This design was run with a modified .lib file in place of the original IHP SG13G2 PDK's. Gate delays, capacitances and power were changed (see the excerpt below), so these are not the results of the original IHP SG13G2. The PDK's .lef, .gds and wire RC files are unchanged.

File: src/rtl/luma_convert_pipe.sv
// luma_convert_pipe
// RGB-to-grey conversion on the vid_io pixel path. Three-stage pipeline:
//   S1 registers the pixel and syncs and detects the vsync rising edge,
//   S2 forms the three weighted products plus max/min/green,
//   S3 rounds, saturates, selects by mode, aligns to OUT_W and gates by VDE.
// Data, hsync, vsync and VDE all leave exactly 3 clocks after they enter.
//
// The coefficients and mode are double-buffered. cfg_load fills a pending set.
// The pending set is promoted to the active set only on a vsync rise seen in S1.
// The pixel that carries the rise already uses the promoted set, so a frame
// never mixes weights.
//
// Streaming interface: there is no valid/ready handshake. A beat is accepted
// on every clock, and vid_pVDE_* marks which beats are active pixels.
//
// Optional build macro: LUMA_BINARIZE_EN. When defined, the port cfg_thresh is
// added and the output becomes all-ones/zero against that threshold.
module luma_convert_pipe #(
  parameter int CH_W       = 8,
  parameter int COEF_W     = 9,
  parameter int FRAC_W     = 8,
  parameter int OUT_W      = 8,
  parameter int COEF_R_RST = 77,
  parameter int COEF_G_RST = 150,
  parameter int COEF_B_RST = 29
) (
  input  logic                clk,
  input  logic                reset,
  input  logic [3*CH_W-1:0]   vid_pData_i,
  input  logic                vid_pHSync_i,
  input  logic                vid_pVSync_i,
  input  logic                vid_pVDE_i,
  output logic [OUT_W-1:0]    vid_pData_o,
  output logic                vid_pHSync_o,
  output logic                vid_pVSync_o,
  output logic                vid_pVDE_o,
  input  logic [COEF_W-1:0]   cfg_coef_r,
  input  logic [COEF_W-1:0]   cfg_coef_g,
  input  logic [COEF_W-1:0]   cfg_coef_b,
  input  logic [1:0]          cfg_mode,
  input  logic                cfg_load,
`ifdef LUMA_BINARIZE_EN
  input  logic [OUT_W-1:0]    cfg_thresh,
`endif
  input  logic                sw_reset,
  output logic                coef_pending,
  output logic [15:0]         frame_cnt
);

  localparam int PROD_W = CH_W + COEF_W;
  localparam int SUM_W  = CH_W + COEF_W + 2;

  localparam logic [1:0] MODE_LUMA  = 2'b00;
  localparam logic [1:0] MODE_MAX   = 2'b01;
  localparam logic [1:0] MODE_MIN   = 2'b10;
  localparam logic [1:0] MODE_GREEN = 2'b11;

  // Rounding constant (half an LSB of the result) and the saturation ceiling.
  // Both are one bit wider than the sum so the rounding add cannot overflow.
  localparam logic [SUM_W:0] RND   = (SUM_W+1)'(1) << (FRAC_W - 1);
  localparam logic [SUM_W:0] Y_MAX = (SUM_W+1)'((1 << CH_W) - 1);

  localparam logic [COEF_W-1:0] R_RST = COEF_W'(COEF_R_RST);
  localparam logic [COEF_W-1:0] G_RST = COEF_W'(COEF_G_RST);
  localparam logic [COEF_W-1:0] B_RST = COEF_W'(COEF_B_RST);

  // ---------------------------------------------------------------------------
  // Configuration sets
  // ---------------------------------------------------------------------------
  logic [COEF_W-1:0] act_r, act_g, act_b;
  logic [COEF_W-1:0] pend_r, pend_g, pend_b;
  logic [1:0]        act_mode, pend_mode;

  // ---------------------------------------------------------------------------
  // Stage 1 registers
  // ---------------------------------------------------------------------------
  logic [CH_W-1:0] s1_r, s1_g, s1_b;
  logic            s1_hs, s1_vs, s1_de;
  logic            s1_vs_d;

  // Frame-start detection and the set that the S1 pixel will use
  logic              vs_rise;
  logic              apply_pend;
  logic [COEF_W-1:0] eff_r, eff_g, eff_b;
  logic [1:0]        eff_mode;

  assign vs_rise    = s1_vs & ~s1_vs_d;
  assign apply_pend = vs_rise & coef_pending;
  assign eff_r      = apply_pend ? pend_r    : act_r;
  assign eff_g      = apply_pend ? pend_g    : act_g;
  assign eff_b      = apply_pend ? pend_b    : act_b;
  assign eff_mode   = apply_pend ? pend_mode : act_mode;

  // Stage 1 reductions, registered into S2
  logic [CH_W-1:0] max_c, min_c;

  // ---------------------------------------------------------------------------
  // Stage 2 registers
  // ---------------------------------------------------------------------------
  logic [PROD_W-1:0] s2_prod_r, s2_prod_g, s2_prod_b;
  logic [CH_W-1:0]   s2_max, s2_min, s2_green;
  logic [1:0]        s2_mode;
  logic              s2_hs, s2_vs, s2_de;

  // Stage 3 combinational path
  logic [SUM_W-1:0]  sum_c;
  logic [SUM_W:0]    sum_rnd;
  logic [SUM_W:0]    y_full;
  logic [CH_W-1:0]   y_sat;
  logic [CH_W-1:0]   sel_c;
  logic [OUT_W-1:0]  aligned_c;
  logic [OUT_W-1:0]  result_c;

  // Pending/active configuration, frame counter and the pending flag
  always_ff @(posedge clk or posedge reset) begin
    if (reset) begin
      act_r        <= R_RST;
      act_g        <= G_RST;
      act_b        <= B_RST;
      act_mode     <= MODE_LUMA;
      pend_r       <= R_RST;
      pend_g       <= G_RST;
      pend_b       <= B_RST;
      pend_mode    <= MODE_LUMA;
      coef_pending <= 1'b0;
      frame_cnt    <= 16'd0;
    end else if (sw_reset) begin
      act_r        <= R_RST;
      act_g        <= G_RST;
      act_b        <= B_RST;
      act_mode     <= MODE_LUMA;
      pend_r       <= R_RST;
      pend_g       <= G_RST;
      pend_b       <= B_RST;
      pend_mode    <= MODE_LUMA;
      coef_pending <= 1'b0;
      frame_cnt    <= 16'd0;
    end else begin
      if (vs_rise) begin
        frame_cnt <= frame_cnt + 16'd1;
      end
      // The edge promotes the pending contents as they were before any load
      // in this same cycle. A coincident load then refills the pending set.
      if (apply_pend) begin
        act_r    <= pend_r;
        act_g    <= pend_g;
        act_b    <= pend_b;
        act_mode <= pend_mode;
      end
      if (cfg_load) begin
        pend_r       <= cfg_coef_r;
        pend_g       <= cfg_coef_g;
        pend_b       <= cfg_coef_b;
        pend_mode    <= cfg_mode;
        coef_pending <= 1'b1;
      end else if (apply_pend) begin
        coef_pending <= 1'b0;
      end
    end
  end

  // S1: capture the pixel and syncs, and keep last vsync for edge detection
  always_ff @(posedge clk or posedge reset) begin
    if (reset) begin
      s1_r    <= '0;
      s1_g    <= '0;
      s1_b    <= '0;
      s1_hs   <= 1'b0;
      s1_vs   <= 1'b0;
      s1_de   <= 1'b0;
      s1_vs_d <= 1'b0;
    end else if (sw_reset) begin
      s1_r    <= '0;
      s1_g    <= '0;
      s1_b    <= '0;
      s1_hs   <= 1'b0;
      s1_vs   <= 1'b0;
      s1_de   <= 1'b0;
      s1_vs_d <= 1'b0;
    end else begin
      s1_r    <= vid_pData_i[3*CH_W-1:2*CH_W];
      s1_g    <= vid_pData_i[2*CH_W-1:CH_W];
      s1_b    <= vid_pData_i[CH_W-1:0];
      s1_hs   <= vid_pHSync_i;
      s1_vs   <= vid_pVSync_i;
      s1_de   <= vid_pVDE_i;
      s1_vs_d <= s1_vs;
    end
  end

  // Largest and smallest of the three S1 channels
  always_comb begin
    max_c = s1_r;
    if (s1_g > max_c) max_c = s1_g;
    if (s1_b > max_c) max_c = s1_b;
    min_c = s1_r;
    if (s1_g < min_c) min_c = s1_g;
    if (s1_b < min_c) min_c = s1_b;
  end

  // S2: weighted products and the alternative reductions. The mode travels
  // with the pixel so S3 selects with the set that was live at frame start.
  always_ff @(posedge clk or posedge reset) begin
    if (reset) begin
      s2_prod_r <= '0;
      s2_prod_g <= '0;
      s2_prod_b <= '0;
      s2_max    <= '0;
      s2_min    <= '0;
      s2_green  <= '0;
      s2_mode   <= MODE_LUMA;
      s2_hs     <= 1'b0;
      s2_vs     <= 1'b0;
      s2_de     <= 1'b0;
    end else if (sw_reset) begin
      s2_prod_r <= '0;
      s2_prod_g <= '0;
      s2_prod_b <= '0;
      s2_max    <= '0;
      s2_min    <= '0;
      s2_green  <= '0;
      s2_mode   <= MODE_LUMA;
      s2_hs     <= 1'b0;
      s2_vs     <= 1'b0;
      s2_de     <= 1'b0;
    end else begin
      s2_prod_r <= PROD_W'(s1_r) * PROD_W'(eff_r);
      s2_prod_g <= PROD_W'(s1_g) * PROD_W'(eff_g);
      s2_prod_b <= PROD_W'(s1_b) * PROD_W'(eff_b);
      s2_max    <= max_c;
      s2_min    <= min_c;
      s2_green  <= s1_g;
      s2_mode   <= eff_mode;
      s2_hs     <= s1_hs;
      s2_vs     <= s1_vs;
      s2_de     <= s1_de;
    end
  end

  // S3 arithmetic: sum, round to nearest, drop fraction, clamp to channel range
  always_comb begin
    sum_c   = SUM_W'(s2_prod_r) + SUM_W'(s2_prod_g) + SUM_W'(s2_prod_b);
    sum_rnd = {1'b0, sum_c} + RND;
    y_full  = sum_rnd >> FRAC_W;
    y_sat   = (y_full > Y_MAX) ? {CH_W{1'b1}} : y_full[CH_W-1:0];
  end

  // S3 mode selection
  always_comb begin
    sel_c = y_sat;
    case (s2_mode)
      MODE_LUMA:  sel_c = y_sat;
      MODE_MAX:   sel_c = s2_max;
      MODE_MIN:   sel_c = s2_min;
      MODE_GREEN: sel_c = s2_green;
      default:    sel_c = y_sat;
    endcase
  end

  // Channel-width to output-width alignment: keep MSBs or zero-pad LSBs
  generate
    if (OUT_W <= CH_W) begin : g_align_msb
      assign aligned_c = sel_c[CH_W-1 -: OUT_W];
    end else begin : g_align_pad
      assign aligned_c = {sel_c, {(OUT_W-CH_W){1'b0}}};
    end
  endgenerate

  // Final value, gated by active video
  always_comb begin
`ifdef LUMA_BINARIZE_EN
    result_c = (aligned_c >= cfg_thresh) ? {OUT_W{1'b1}} : {OUT_W{1'b0}};
`else
    result_c = aligned_c;
`endif
    if (!s2_de) result_c = '0;
  end

  // S3: output registers
  always_ff @(posedge clk or posedge reset) begin
    if (reset) begin
      vid_pData_o  <= '0;
      vid_pHSync_o <= 1'b0;
      vid_pVSync_o <= 1'b0;
      vid_pVDE_o   <= 1'b0;
    end else if (sw_reset) begin
      vid_pData_o  <= '0;
      vid_pHSync_o <= 1'b0;
      vid_pVSync_o <= 1'b0;
      vid_pVDE_o   <= 1'b0;
    end else begin
      vid_pData_o  <= result_c;
      vid_pHSync_o <= s2_hs;
      vid_pVSync_o <= s2_vs;
      vid_pVDE_o   <= s2_de;
    end
  end

endmodule

File: config.mk
export PLATFORM = ihp-sg13g2
export DESIGN_NAME = luma_convert_pipe
export DESIGN_NICKNAME = d
export VERILOG_FILES = /design/src/rtl/luma_convert_pipe.sv
export SDC_FILE = /design/constraint.sdc
export NUM_CORES = 1
export LEC_CHECK = 0
export BUFFER_PORTS_ARGS = -buffer_cell sg13g2_buf_2
export CORE_ASPECT_RATIO = 0.9
export CORE_MARGIN = 20
export CORE_UTILIZATION = 69
export DETAILED_ROUTE_END_ITERATION = 8
export LIB_FILES = /design/modified/sg13g2_stdcell_typ_1p20V_25C.lib
export PLACE_DENSITY_LB_ADDON = 0.3
export SYNTH_ARGS = -nofsm -noshare
export SYNTH_HDL_FRONTEND = slang
export SYNTH_SLANG_ARGS = --single-unit
File: constraint.sdc
create_clock -name clk -period 9.9 [get_ports clk]
set_input_delay 0.99 -clock clk [delete_from_list [all_inputs] [get_ports clk]]
set_output_delay 0.99 -clock clk [all_outputs]
set_load 0.02 [all_outputs]
File: ihp-sg13g2_excerpts/config.mk
# Some lines of ihp-sg13g2/config.mk
# A value set with ?= is a default, which the design's own settings replace.
export DONT_USE_CELLS += \
sg13g2_lgcp_1 \
sg13g2_sighold \
sg13g2_slgcp_1 \
sg13g2_dfrbp_2
export CORE_MARGIN ?= 17.5
export PLACE_DENSITY ?= 0.65
export MIN_ROUTING_LAYER    ?= Metal2
export MAX_ROUTING_LAYER    ?= Metal5
File: ihp-sg13g2_excerpts/tech.lef
# Some lines of ihp-sg13g2/lef/sg13g2_tech.lef
LAYER Metal1
  TYPE ROUTING ;
  DIRECTION HORIZONTAL ;
  PITCH 0.42 ;
  WIDTH 0.16 ;
END Metal1
LAYER Metal2
  TYPE ROUTING ;
  DIRECTION VERTICAL ;
  PITCH 0.48 ;
  WIDTH 0.20 ;
END Metal2
LAYER Metal3
  TYPE ROUTING ;
  DIRECTION HORIZONTAL ;
  PITCH 0.42 ;
  WIDTH 0.20 ;
END Metal3
LAYER Metal4
  TYPE ROUTING ;
  DIRECTION VERTICAL ;
  PITCH 0.48 ;
  WIDTH 0.20 ;
END Metal4
LAYER Metal5
  TYPE ROUTING ;
  DIRECTION HORIZONTAL ;
  PITCH 0.42 ;
  WIDTH 0.20 ;
END Metal5
# Some lines of ihp-sg13g2/lef/sg13g2_stdcell.lef
SITE CoreSite
  CLASS CORE ;
  SIZE 0.48 BY 3.78 ;
END CoreSite
File: ihp-sg13g2_excerpts/setRC.tcl
# Some lines of ihp-sg13g2/setRC.tcl
# Resistance in kohm and capacitance in pF, per um of wire. Final timing uses extracted values instead.
set_layer_rc -layer Metal2 -resistance 2.53519E-03 -capacitance 1.69121E-04
set_layer_rc -layer Metal3 -resistance 1.54329E-03 -capacitance 1.82832E-04
set_layer_rc -layer Metal4 -resistance 6.31424E-04 -capacitance 1.66454E-04
set_layer_rc -layer Metal5 -resistance 6.84051E-04 -capacitance 8.57431E-05
set_wire_rc -signal -resistance 2.07259E-03 -capacitance 1.73072E-04
set_wire_rc -clock -resistance 2.48603E-03 -capacitance 1.44812E-04
File: ihp-sg13g2_excerpts/modified/cells.lib
/* modified .lib (not the original values) */
/* An excerpt, not the whole library; the values are the modified ones that the flow read. It holds,
   for a selection of cell families, the type with the most instances after synthesis. It also
   covers part of the worst setup path after synthesis. Some of that path's arcs have their delay
   table, with only the index points near the path's slews and loads. Of an arc's conditions, only
   those that set its delay on the path are kept. Further tables are examples, with their first few
   index points only. Everything else is left out. */
/* /design/modified/sg13g2_stdcell_typ_1p20V_25C.lib (modified) */
library (sg13g2_stdcell_typ_1p20V_25C) {
  delay_model : table_lookup;
  capacitive_load_unit (1,pf);
  leakage_power_unit : "1pW";
  time_unit : "1ns";
  voltage_unit : "1V";
  nom_voltage : 1.2;
  power_lut_template (POWER_7x7ds1) {
    variable_1 : input_transition_time;
    variable_2 : total_output_net_capacitance;
  }
  lu_table_template (TIMING_DELAY_7x7ds1) {
    variable_1 : input_net_transition;
    variable_2 : total_output_net_capacitance;
  }
  power_lut_template (passive_POWER_7x1ds1) {
    variable_1 : input_transition_time;
  }
  cell (sg13g2_a21oi_1) {
    area : 9.072;
    cell_leakage_power : 125.925;
    pin (Y) {
      direction : "output";
      function : "!((A1*A2)+B1)";
    }
    pin (A1) {
      direction : "input";
      capacitance : 0.00232072;
    }
    pin (A2) {
      direction : "input";
      capacitance : 0.00234811;
    }
    pin (B1) {
      direction : "input";
      capacitance : 0.00221628;
    }
  }
  cell (sg13g2_a21oi_2) {
    area : 14.5152;
    pin (Y) {
      direction : "output";
      function : "!((A1*A2)+B1)";
      timing () {
        related_pin : "A2";
        timing_sense : negative_unate;
        timing_type : combinational;
        cell_fall (TIMING_DELAY_7x7ds1) {
          index_1 ("0.0186, 0.0966");
          index_2 ("0.001, 0.0468");
          values ( \
            "0.0472411, 0.159993", \
            "0.0796926, 0.203362" \
          );
        }
      }
    }
    pin (A1) {
      direction : "input";
      capacitance : 0.00447604;
    }
    pin (A2) {
      direction : "input";
      capacitance : 0.00468182;
    }
    pin (B1) {
      direction : "input";
      capacitance : 0.00434288;
    }
  }
  cell (sg13g2_and2_1) {
    area : 9.072;
    cell_leakage_power : 122.473;
    pin (X) {
      direction : "output";
      function : "(A*B)";
      timing () {
        related_pin : "A";
        timing_sense : positive_unate;
        timing_type : combinational;
        cell_rise (TIMING_DELAY_7x7ds1) {
          index_1 ("0.0186, 0.0966");
          index_2 ("0.001, 0.0234, 0.039");
          values ( \
            "0.0735902, 0.149941, 0.198451", \
            "0.109321, 0.186752, 0.235178" \
          );
        }
      }
    }
    pin (A) {
      direction : "input";
      capacitance : 0.00221203;
    }
    pin (B) {
      direction : "input";
      capacitance : 0.00220642;
    }
  }
  cell (sg13g2_buf_1) {
    area : 7.2576;
    cell_leakage_power : 130.174;
    pin (X) {
      direction : "output";
      function : "A";
    }
    pin (A) {
      direction : "input";
      capacitance : 0.00167491;
    }
  }
  cell (sg13g2_buf_8) {
    area : 23.5872;
    pin (X) {
      direction : "output";
      function : "A";
      timing () {
        related_pin : "A";
        timing_sense : positive_unate;
        timing_type : combinational;
        cell_rise (TIMING_DELAY_7x7ds1) {
          index_1 ("0.0186, 0.0966, 0.174");
          index_2 ("0.001, 0.1872");
          values ( \
            "0.0636923, 0.146731", \
            "0.106793, 0.191172", \
            "0.134835, 0.221452" \
          );
        }
      }
    }
    pin (A) {
      direction : "input";
      capacitance : 0.00633868;
    }
  }
  cell (sg13g2_dfrbpq_1) {
    area : 48.9888;
    cell_leakage_power : 520.726;
    pin (Q) {
      direction : "output";
      function : "IQ";
      timing () {
        related_pin : "CLK";
        timing_sense : non_unate;
        timing_type : rising_edge;
        cell_rise (TIMING_DELAY_7x7ds1) {
          index_1 ("0.0186, 0.0966");
          index_2 ("0.001, 0.0234, 0.039");
          values ( \
            "0.121923, 0.172814, 0.2066", \
            "0.151229, 0.202568, 0.236445" \
          );
        }
      }
    }
    pin (CLK) {
      direction : "input";
      capacitance : 0.00224344;
      internal_power () {
        rise_power (passive_POWER_7x1ds1) {
          index_1 ("0.0186, 0.0966, 0.174");
          values ( \
            "0.0143608, 0.0138587, 0.013893" \
          );
        }
      }
    }
    pin (D) {
      direction : "input";
      capacitance : 0.00114989;
    }
    pin (RESET_B) {
      direction : "input";
      capacitance : 0.00412019;
    }
    ff (IQ,IQN) {
      clear : "RESET_B'";
      clocked_on : "CLK";
      next_state : "D";
    }
  }
  cell (sg13g2_inv_1) {
    area : 5.4432;
    cell_leakage_power : 51.0326;
    pin (Y) {
      direction : "output";
      function : "!(A)";
      timing () {
        related_pin : "A";
        timing_sense : negative_unate;
        timing_type : combinational;
        cell_rise (TIMING_DELAY_7x7ds1) {
          index_1 ("0.0186, 0.0966");
          index_2 ("0.001, 0.0234");
          values ( \
            "0.0156292, 0.0645216", \
            "0.0302734, 0.096808" \
          );
        }
      }
    }
    pin (A) {
      direction : "input";
      capacitance : 0.00260938;
    }
  }
  cell (sg13g2_mux2_1) {
    area : 18.144;
    cell_leakage_power : 310.387;
    pin (X) {
      direction : "output";
      function : "(!S*A0)+(S*A1)";
    }
    pin (A0) {
      direction : "input";
      capacitance : 0.00241908;
    }
    pin (A1) {
      direction : "input";
      capacitance : 0.00250961;
    }
    pin (S) {
      direction : "input";
      capacitance : 0.00439377;
    }
  }
  cell (sg13g2_mux2_2) {
    area : 19.9584;
    pin (X) {
      direction : "output";
      function : "(!S*A0)+(S*A1)";
      timing () {
        related_pin : "S";
        timing_sense : negative_unate;
        timing_type : combinational;
        when : "(A0 * !A1)";
        cell_rise (TIMING_DELAY_7x7ds1) {
          index_1 ("0.0186, 0.0966");
          index_2 ("0.001, 0.0468");
          values ( \
            "0.103352, 0.166282", \
            "0.130438, 0.193417" \
          );
        }
      }
    }
    pin (A0) {
      direction : "input";
      capacitance : 0.00241171;
    }
    pin (A1) {
      direction : "input";
      capacitance : 0.00250148;
    }
    pin (S) {
      direction : "input";
      capacitance : 0.0043867;
    }
  }
  cell (sg13g2_nand2_1) {
    area : 7.2576;
    cell_leakage_power : 67.4338;
    pin (Y) {
      direction : "output";
      function : "!(A*B)";
      internal_power () {
        related_pin : "B";
        rise_power (POWER_7x7ds1) {
          index_1 ("0.0186, 0.0966");
          index_2 ("0.001, 0.0234, 0.039");
          values ( \
            "0.00247441, 0.00266157, 0.00263026", \
            "0.0022809, 0.00248889, 0.00249548" \
          );
        }
      }
    }
    pin (A) {
      direction : "input";
      capacitance : 0.00204901;
    }
    pin (B) {
      direction : "input";
      capacitance : 0.00211447;
    }
  }
  cell (sg13g2_nand3b_1) {
    area : 12.7008;
    pin (Y) {
      direction : "output";
      function : "!(!A_N*B*C)";
      timing () {
        related_pin : "B";
        timing_sense : negative_unate;
        timing_type : combinational;
        cell_fall (TIMING_DELAY_7x7ds1) {
          index_1 ("0.0186, 0.0966");
          index_2 ("0.001, 0.0234");
          values ( \
            "0.0421736, 0.144315", \
            "0.0607709, 0.169454" \
          );
        }
      }
    }
    pin (A_N) {
      direction : "input";
      capacitance : 0.00157802;
    }
    pin (B) {
      direction : "input";
      capacitance : 0.00211089;
    }
    pin (C) {
      direction : "input";
      capacitance : 0.00212279;
    }
  }
  cell (sg13g2_nor2_1) {
    area : 7.2576;
    cell_leakage_power : 121.068;
    pin (Y) {
      direction : "output";
      function : "!(A+B)";
    }
    pin (A) {
      direction : "input";
      capacitance : 0.00255417;
    }
    pin (B) {
      direction : "input";
      capacitance : 0.00245201;
    }
  }
  cell (sg13g2_nor2_2) {
    area : 10.8864;
    pin (Y) {
      direction : "output";
      function : "!(A+B)";
      timing () {
        related_pin : "B";
        timing_sense : negative_unate;
        timing_type : combinational;
        cell_rise (TIMING_DELAY_7x7ds1) {
          index_1 ("0.0186, 0.0966");
          index_2 ("0.001, 0.0234, 0.039");
          values ( \
            "0.0236063, 0.0754811, 0.110181", \
            "0.0392045, 0.101264, 0.136743" \
          );
        }
      }
    }
    pin (A) {
      direction : "input";
      capacitance : 0.00487479;
    }
    pin (B) {
      direction : "input";
      capacitance : 0.00470763;
    }
  }
  cell (sg13g2_o21ai_1) {
    area : 9.072;
    cell_leakage_power : 94.98;
    pin (Y) {
      direction : "output";
      function : "!((A1+A2)*B1)";
      timing () {
        related_pin : "A2";
        timing_sense : negative_unate;
        timing_type : combinational;
        cell_rise (TIMING_DELAY_7x7ds1) {
          index_1 ("0.0186, 0.0966, 0.174");
          index_2 ("0.001, 0.0234, 0.039");
          values ( \
            "0.0777835, 0.287764, 0.430569", \
            "0.116904, 0.335149, 0.478422", \
            "0.144361, 0.381437, 0.525293" \
          );
        }
      }
    }
    pin (A1) {
      direction : "input";
      capacitance : 0.00330412;
    }
    pin (A2) {
      direction : "input";
      capacitance : 0.00327379;
    }
    pin (B1) {
      direction : "input";
      capacitance : 0.00314544;
    }
  }
  cell (sg13g2_or2_1) {
    area : 9.072;
    cell_leakage_power : 91.916;
    pin (X) {
      direction : "output";
      function : "(A+B)";
      timing () {
        related_pin : "A";
        timing_sense : positive_unate;
        timing_type : combinational;
        cell_fall (TIMING_DELAY_7x7ds1) {
          index_1 ("0.0186, 0.0966");
          index_2 ("0.001, 0.0234, 0.039");
          values ( \
            "0.101074, 0.17154, 0.21081", \
            "0.133076, 0.204438, 0.243744" \
          );
        }
      }
    }
    pin (A) {
      direction : "input";
      capacitance : 0.0017775;
    }
    pin (B) {
      direction : "input";
      capacitance : 0.00165393;
    }
  }
  cell (sg13g2_xnor2_1) {
    area : 14.5152;
    cell_leakage_power : 255.145;
    pin (Y) {
      direction : "output";
      function : "!(A^B)";
      timing () {
        related_pin : "B";
        timing_sense : non_unate;
        timing_type : combinational;
        cell_rise (TIMING_DELAY_7x7ds1) {
          index_1 ("0.0186, 0.0966, 0.174");
          index_2 ("0.001, 0.0234, 0.039");
          values ( \
            "0.0537396, 0.205439, 0.308066", \
            "0.0860006, 0.246494, 0.349451", \
            "0.106233, 0.285567, 0.389628" \
          );
        }
      }
      internal_power () {
        related_pin : "B";
        rise_power (POWER_7x7ds1) {
          index_1 ("0.0186, 0.0966, 0.174");
          index_2 ("0.001, 0.0234, 0.039");
          values ( \
            "0.0107388, 0.0106942, 0.0104505", \
            "0.0102836, 0.0104964, 0.0104447", \
            "0.0102911, 0.0105152, 0.010441" \
          );
        }
      }
    }
    pin (A) {
      direction : "input";
      capacitance : 0.00455365;
    }
    pin (B) {
      direction : "input";
      capacitance : 0.00412153;
    }
  }
}
Results with the modified .lib:
# Use of the excerpt's cells after synthesis
# synth_cells_by_type
cell	count	total_area_um2
nand2_1	391	2837.7
xnor2_1	284	4122.3
nor2_1	244	1770.9
buf_1	242	1756.3
o21ai_1	212	1923.3
dfrbpq_1	191	9356.9
a21oi_1	149	1351.7
inv_1	91	495.3
mux2_1	84	1524.1
and2_1	73	662.3
or2_1	38	344.7
nand3b_1	11	139.7
buf_8	4	94.3
a21oi_2	3	43.5
mux2_2	2	39.9
nor2_2	1	10.9
other types (18)	630	7098.0
total	2650	33571.9

# Worst setup path after synthesis, arc by arc
# Ideal clock, no wire load.
# synth_launch
kind	register to register
launch_clock_arrival_ns	0.0000
# synth_path_arcs
cell	arc	edges	in_slew_ns	fanout	load_cap_pF	arc_delay_ns	out_arrival_ns
dfrbpq_1	CLK -> Q	rise -> rise	0.0000	2	0.0264	0.1723	0.1723
buf_8	A -> X	rise -> rise	0.0900	4	0.0088	0.1066	0.2789
nand3b_1	B -> Y	rise -> fall	0.0246	1	0.0062	0.0676	0.3465
buf_8	A -> X	fall -> fall	0.0591	2	0.0248	0.1035	0.4500
buf_16	A -> X	fall -> fall	0.0299	10	0.0435	0.0867	0.5367
mux2_2	S -> X	fall -> rise	0.0279	3	0.0097	0.1185	0.6552
xor2_1	A -> X	rise -> rise	0.0339	2	0.0084	0.1402	0.7954
xor2_1	B -> X	rise -> rise	0.1113	2	0.0066	0.1632	0.9587
xnor2_1	B -> Y	rise -> rise	0.0965	3	0.0089	0.1424	1.1011
xnor2_1	A -> Y	rise -> rise	0.1277	3	0.0115	0.1765	1.2777
xor2_1	A -> X	rise -> rise	0.1552	2	0.0042	0.1667	1.4443
nand3_1	A -> Y	rise -> fall	0.0837	1	0.0026	0.0568	1.5012
[4 not listed]	n/a	n/a	n/a	n/a	n/a	n/a	n/a
buf_4	A -> X	fall -> fall	0.0384	4	0.0121	0.0909	2.0261
a221oi_1	B2 -> Y	fall -> rise	0.0287	1	0.0020	0.1389	2.1650
buf_2	A -> X	rise -> rise	0.1104	3	0.0093	0.1263	2.2912
a21oi_2	A2 -> Y	rise -> fall	0.0397	3	0.0076	0.0726	2.3639
or2_1	A -> X	fall -> fall	0.0730	1	0.0026	0.1286	2.4924
buf_4	A -> X	fall -> fall	0.0306	4	0.0110	0.0856	2.5781
o21ai_1	A2 -> Y	fall -> rise	0.0274	4	0.0101	0.1679	2.7460
a22oi_1	A2 -> Y	rise -> fall	0.1809	1	0.0031	0.1290	2.8749
o21ai_1	A2 -> Y	fall -> rise	0.0740	1	0.0022	0.1172	2.9921
nand4_1	B -> Y	rise -> fall	0.0890	1	0.0041	0.0900	3.0821
xnor2_1	B -> Y	fall -> fall	0.0673	1	0.0046	0.1217	3.2038
nor2_2	B -> Y	fall -> rise	0.0589	1	0.0011	0.0320	3.2359
# synth_capture
arrival_ns	3.2359
t_required_ns	9.8085
slack_ns	6.5727

Results with the modified .lib:
==> results.md <==
- The run finished, with violations left.
- The final reports fail on max-fanout violations.
- The die is 273 µm wide.
- Synthesis produced a netlist whose cell count is 2,650.
- The cell area after synthesis is 33,600 µm².
- In the final layout, the share of cells above drive strength 1 is 5.41%.
- The average via count per standard cell is 6.60.
- Summed over all failing endpoints, the final setup total negative slack is 0 ns.
- In this run the post-CTS setup repair buffer count came out at 0.
- The hold violation total from the final report was 0.
- The overall overflow remaining after global route is 0.
- The I/O pin count is 88.
- In this run the core area contains 54 standard-cell rows.
- The slew at the pin closest to its max-slew limit is 0.469 ns.
- In the global route stage, Metal2 resource usage came out at 31.9%.
- The number of clock buffers added by TritonCTS is 49.
- After filler insertion, the fill cell instance count of the layout stands at 2,258.
- The startpoint identified for the worst hold timing path is s1_hs.
- The number of antenna violations at the first check in global routing is 0.
- In this run the critical register-to-register path is launched from coef_pending.
- Relative to the synthesized area, the layout overhead comes to 2.78%.
- The detailed-routing iteration count for the pre-antenna-repair pass is 5.
- In this run, the number of DRC markers left after iteration 0 of detailed routing was 1,166.
- The leakage power summed over all cells is 953 nW.
- The via count of the first global-routing pass is 16.4k.
- The largest net degree at the start of global routing is 17.
- STA puts the critical path data required time at 10.20 ns.
- The worst-case IR drop observed on VDD is 1660 µV.
- In this run, post-CTS repair resized a total of 0 instances.
- The floorplan step defined a core boundary enclosing 47,400 µm².
- The count of inserted tapcells is 0.
- Across all register-to-register paths, the minimum setup slack is 5.66 ns.
- In the synthesized netlist the dominant register cell turns out to be sg13g2_dfrbpq_1.
- The design draws 2.86 mW.
- Global routing used 12.6% of the available tracks across all layers.
- The final critical path takes up 42.8% of the cycle.
- Based on the critical path, the design can be clocked at up to 236 MHz.
- Max-cap violations in this run came to 0.
- Measured on the finished design, the core utilization comes to 72.8%.
- In the post-route analysis, the smallest setup slack over all paths is 5.66 ns.
- The clock period minus final worst setup slack is 4.24 ns.
- TritonCTS built the clock tree.
- The max-slew violation count is 0.
- The data arrival time of the critical path is 4.54 ns.
- In this run the clock root is driven by a sg13g2_buf_8.
- The max-fanout violation count is 1.
- The post-route antenna net violation count is 0.
- In this run the worst path has a maximum fanout of 8.
- For this run, the post-layout net count is 2,706.
- The global routing's busiest layer is Metal2.
- The path class of the tightest hold or removal check is flip-flop to flip-flop.
- After detailed routing, the average wire length per cell comes to 25.0 µm.
- 0 antenna diodes ended up in the layout.
- The first global-routing pass estimated 105 mm of wire.
- The routability-driven placement congestion ratio is 0.538.
- The Metal3 usage in global routing is 19.6%.
- Between clock sinks in the finished design, the worst skew comes to 0.0121 ns.
- After synthesis the netlist holds a flip-flop and latch count of 191.
- The via count is 17.5k.
- The routed design has 66.0 mm of wire.
- The warning count from the yosys run is 1.
- Once the floorplan was initialized, standard cells occupied 70.8% of the core.
- The power density normalized to cell area is 83.0 nW/µm².
- Counting distinct cell types in the post-synthesis netlist gives 34.
- The kind of capture point of the worst setup path is a flip-flop.
- The number of buffers inserted for hold repair after clock tree synthesis is 0.
- The area enclosed by the die boundary is 67,900 µm².
- Measured along the y axis, the die boundary spans 249 µm.
- STA classifies the critical path startpoint as a flip-flop.
- For this run, global-route usage on Metal4 was measured as 0.374%.
- The library cell used most frequently in the layout, excluding fill and tap cells, is sg13g2_nand2_1.
- The number of clock sinks is 191.
- The clock-pin slew on the worst setup and hold paths is 0.04 ns.
- Setup violations remaining at the end of the flow were counted as 0.
- The register area share after synthesis is 27.9%.
- The mean cell area of the mapped netlist is 12.7 µm².
- The synthesized netlist net count is 2,710.
- The category of the most critical setup path is flip-flop to flip-flop.
- Input and output buffers added on the ports amount to 87.
- The headroom to the max-slew limit is 81.3%.
- The number of buffers on the longest clock path is 3.
- The HPWL reported at the end of detailed placement is 52.3 mm.
- In the routed design, unresolved DRC markers number 0.
- The post-placement setup slack is 5.79 ns.
- Setup repair after global routing left no endpoint under its margin.
- The H-tree depth is 5.
- The top cell types in the final layout, fill and taps aside, are 391 x sg13g2_nand2_1, 284 x sg13g2_xnor2_1, 244 x sg13g2_nor2_1, 212 x sg13g2_o21ai_1, 191 x sg13g2_dfrbpq_1.
- Tracing the worst setup path back leads to its startpoint at coef_pending.
- The source-to-sink clock delay at the later pin of the worst-skew pair is 0.39 ns.
## power by group
| part | total [mW] | switching, mW | internal, mW |
|---|---|---|---|
| combinational | 0.564 | 0.276 | 0.288 |
| clock | 0.832 | 0.214 | 0.617 |
| sequential | 1.47 | 0.0260 | 1.44 |
## final cells by class
class                   instances  area [µm²]  area share [%]
repair buffers                244        1930            5.59
inverters                      91         495            1.44
flip-flops and latches        191        9360            27.1
clock inverters                 1        5.44          0.0158
multi-input cells            2069       21200            61.5
clock buffers                  49        1500            4.36
## worst paths after layout
kind                                  to  cells past startpoint
setup / recovery           s2_prod_b[13]                     23
max in group asynchronous   frame_cnt[8]                      7
setup reg to reg           s2_prod_b[13]                     23
min in group asynchronous  s2_prod_r[15]                      2
hold / removal                     s2_hs                      1
hold reg to reg                    s2_hs                      1
## flip-flops by register name (all words and copies together), names as in the netlist, 9 cells and up
name,count
s2_prod_b,17
frame_cnt,16
act_r,9
act_g,9
pend_g,9
s2_prod_g,17
act_b,9
s2_prod_r,17
pend_r,9
pend_b,9
## layer usage
layer | up-vias | routed length, µm
Metal3 | 820 | 27900
Metal2 | 7887 | 33600
Metal4 | 21 | 4350
Metal5 | - | 130
Metal1 | 8728 | -
## critical path, stage by stage (launching register included)
cell	delay, ns
sg13g2_dfrbpq_1	0.17
sg13g2_nand3b_1	0.21
sg13g2_buf_1	0.25
sg13g2_buf_1	0.24
sg13g2_buf_1	0.21
sg13g2_buf_1	0.19
sg13g2_o21ai_1	0.42
sg13g2_a21oi_1	0.18
sg13g2_a221oi_1	0.23
sg13g2_a21o_1	0.14
sg13g2_a22oi_1	0.16
sg13g2_xor2_1	0.17
sg13g2_xnor2_1	0.16
sg13g2_a21o_1	0.17
sg13g2_o21ai_1	0.13
sg13g2_a21oi_1	0.13
sg13g2_nand3_1	0.07
sg13g2_nand3_1	0.05
sg13g2_a21oi_1	0.11
sg13g2_o21ai_1	0.30
sg13g2_a21o_1	0.21
sg13g2_o21ai_1	0.07
sg13g2_xor2_1	0.14
sg13g2_nor2_1	0.04
## through the flow
stage	std cells	hold WS, ns	area (µm²)
after floorplan	2650	0.187	33600
after global placement	2595	0.188	33000
after detailed placement	2595	0.189	33000
after CTS	2645	0.198	34500
after global routing	2645	0.202	34500
final	2645	0.198	34500
## kinds of logic after synthesis
logic type	Yosys count	share of synthesized area, %
and+or+nand+nor	1089	26.6
AOI/OAI and AO/OA	511	15.4
buffers and inverters	390	8.94
muxes	86	4.66
xor gates and xnor gates	383	16.6
DFF	191	27.9
## synthesized netlist by cell type (73+ instances only)
| master | n | area, µm² |
|---|---|---|
| sg13g2_and2_1 | 73 | 662 |
| sg13g2_buf_1 | 242 | 1760 |
| sg13g2_nor2b_1 | 101 | 916 |
| sg13g2_nor2_1 | 244 | 1770 |
| sg13g2_mux2_1 | 84 | 1520 |
| sg13g2_nand2_1 | 391 | 2840 |
| sg13g2_xor2_1 | 99 | 1440 |
| sg13g2_dfrbpq_1 | 191 | 9360 |
| sg13g2_a21oi_1 | 149 | 1350 |
| sg13g2_xnor2_1 | 284 | 4120 |
| sg13g2_o21ai_1 | 212 | 1920 |
| sg13g2_inv_1 | 91 | 495 |
(Power assumes the default switching activity.)
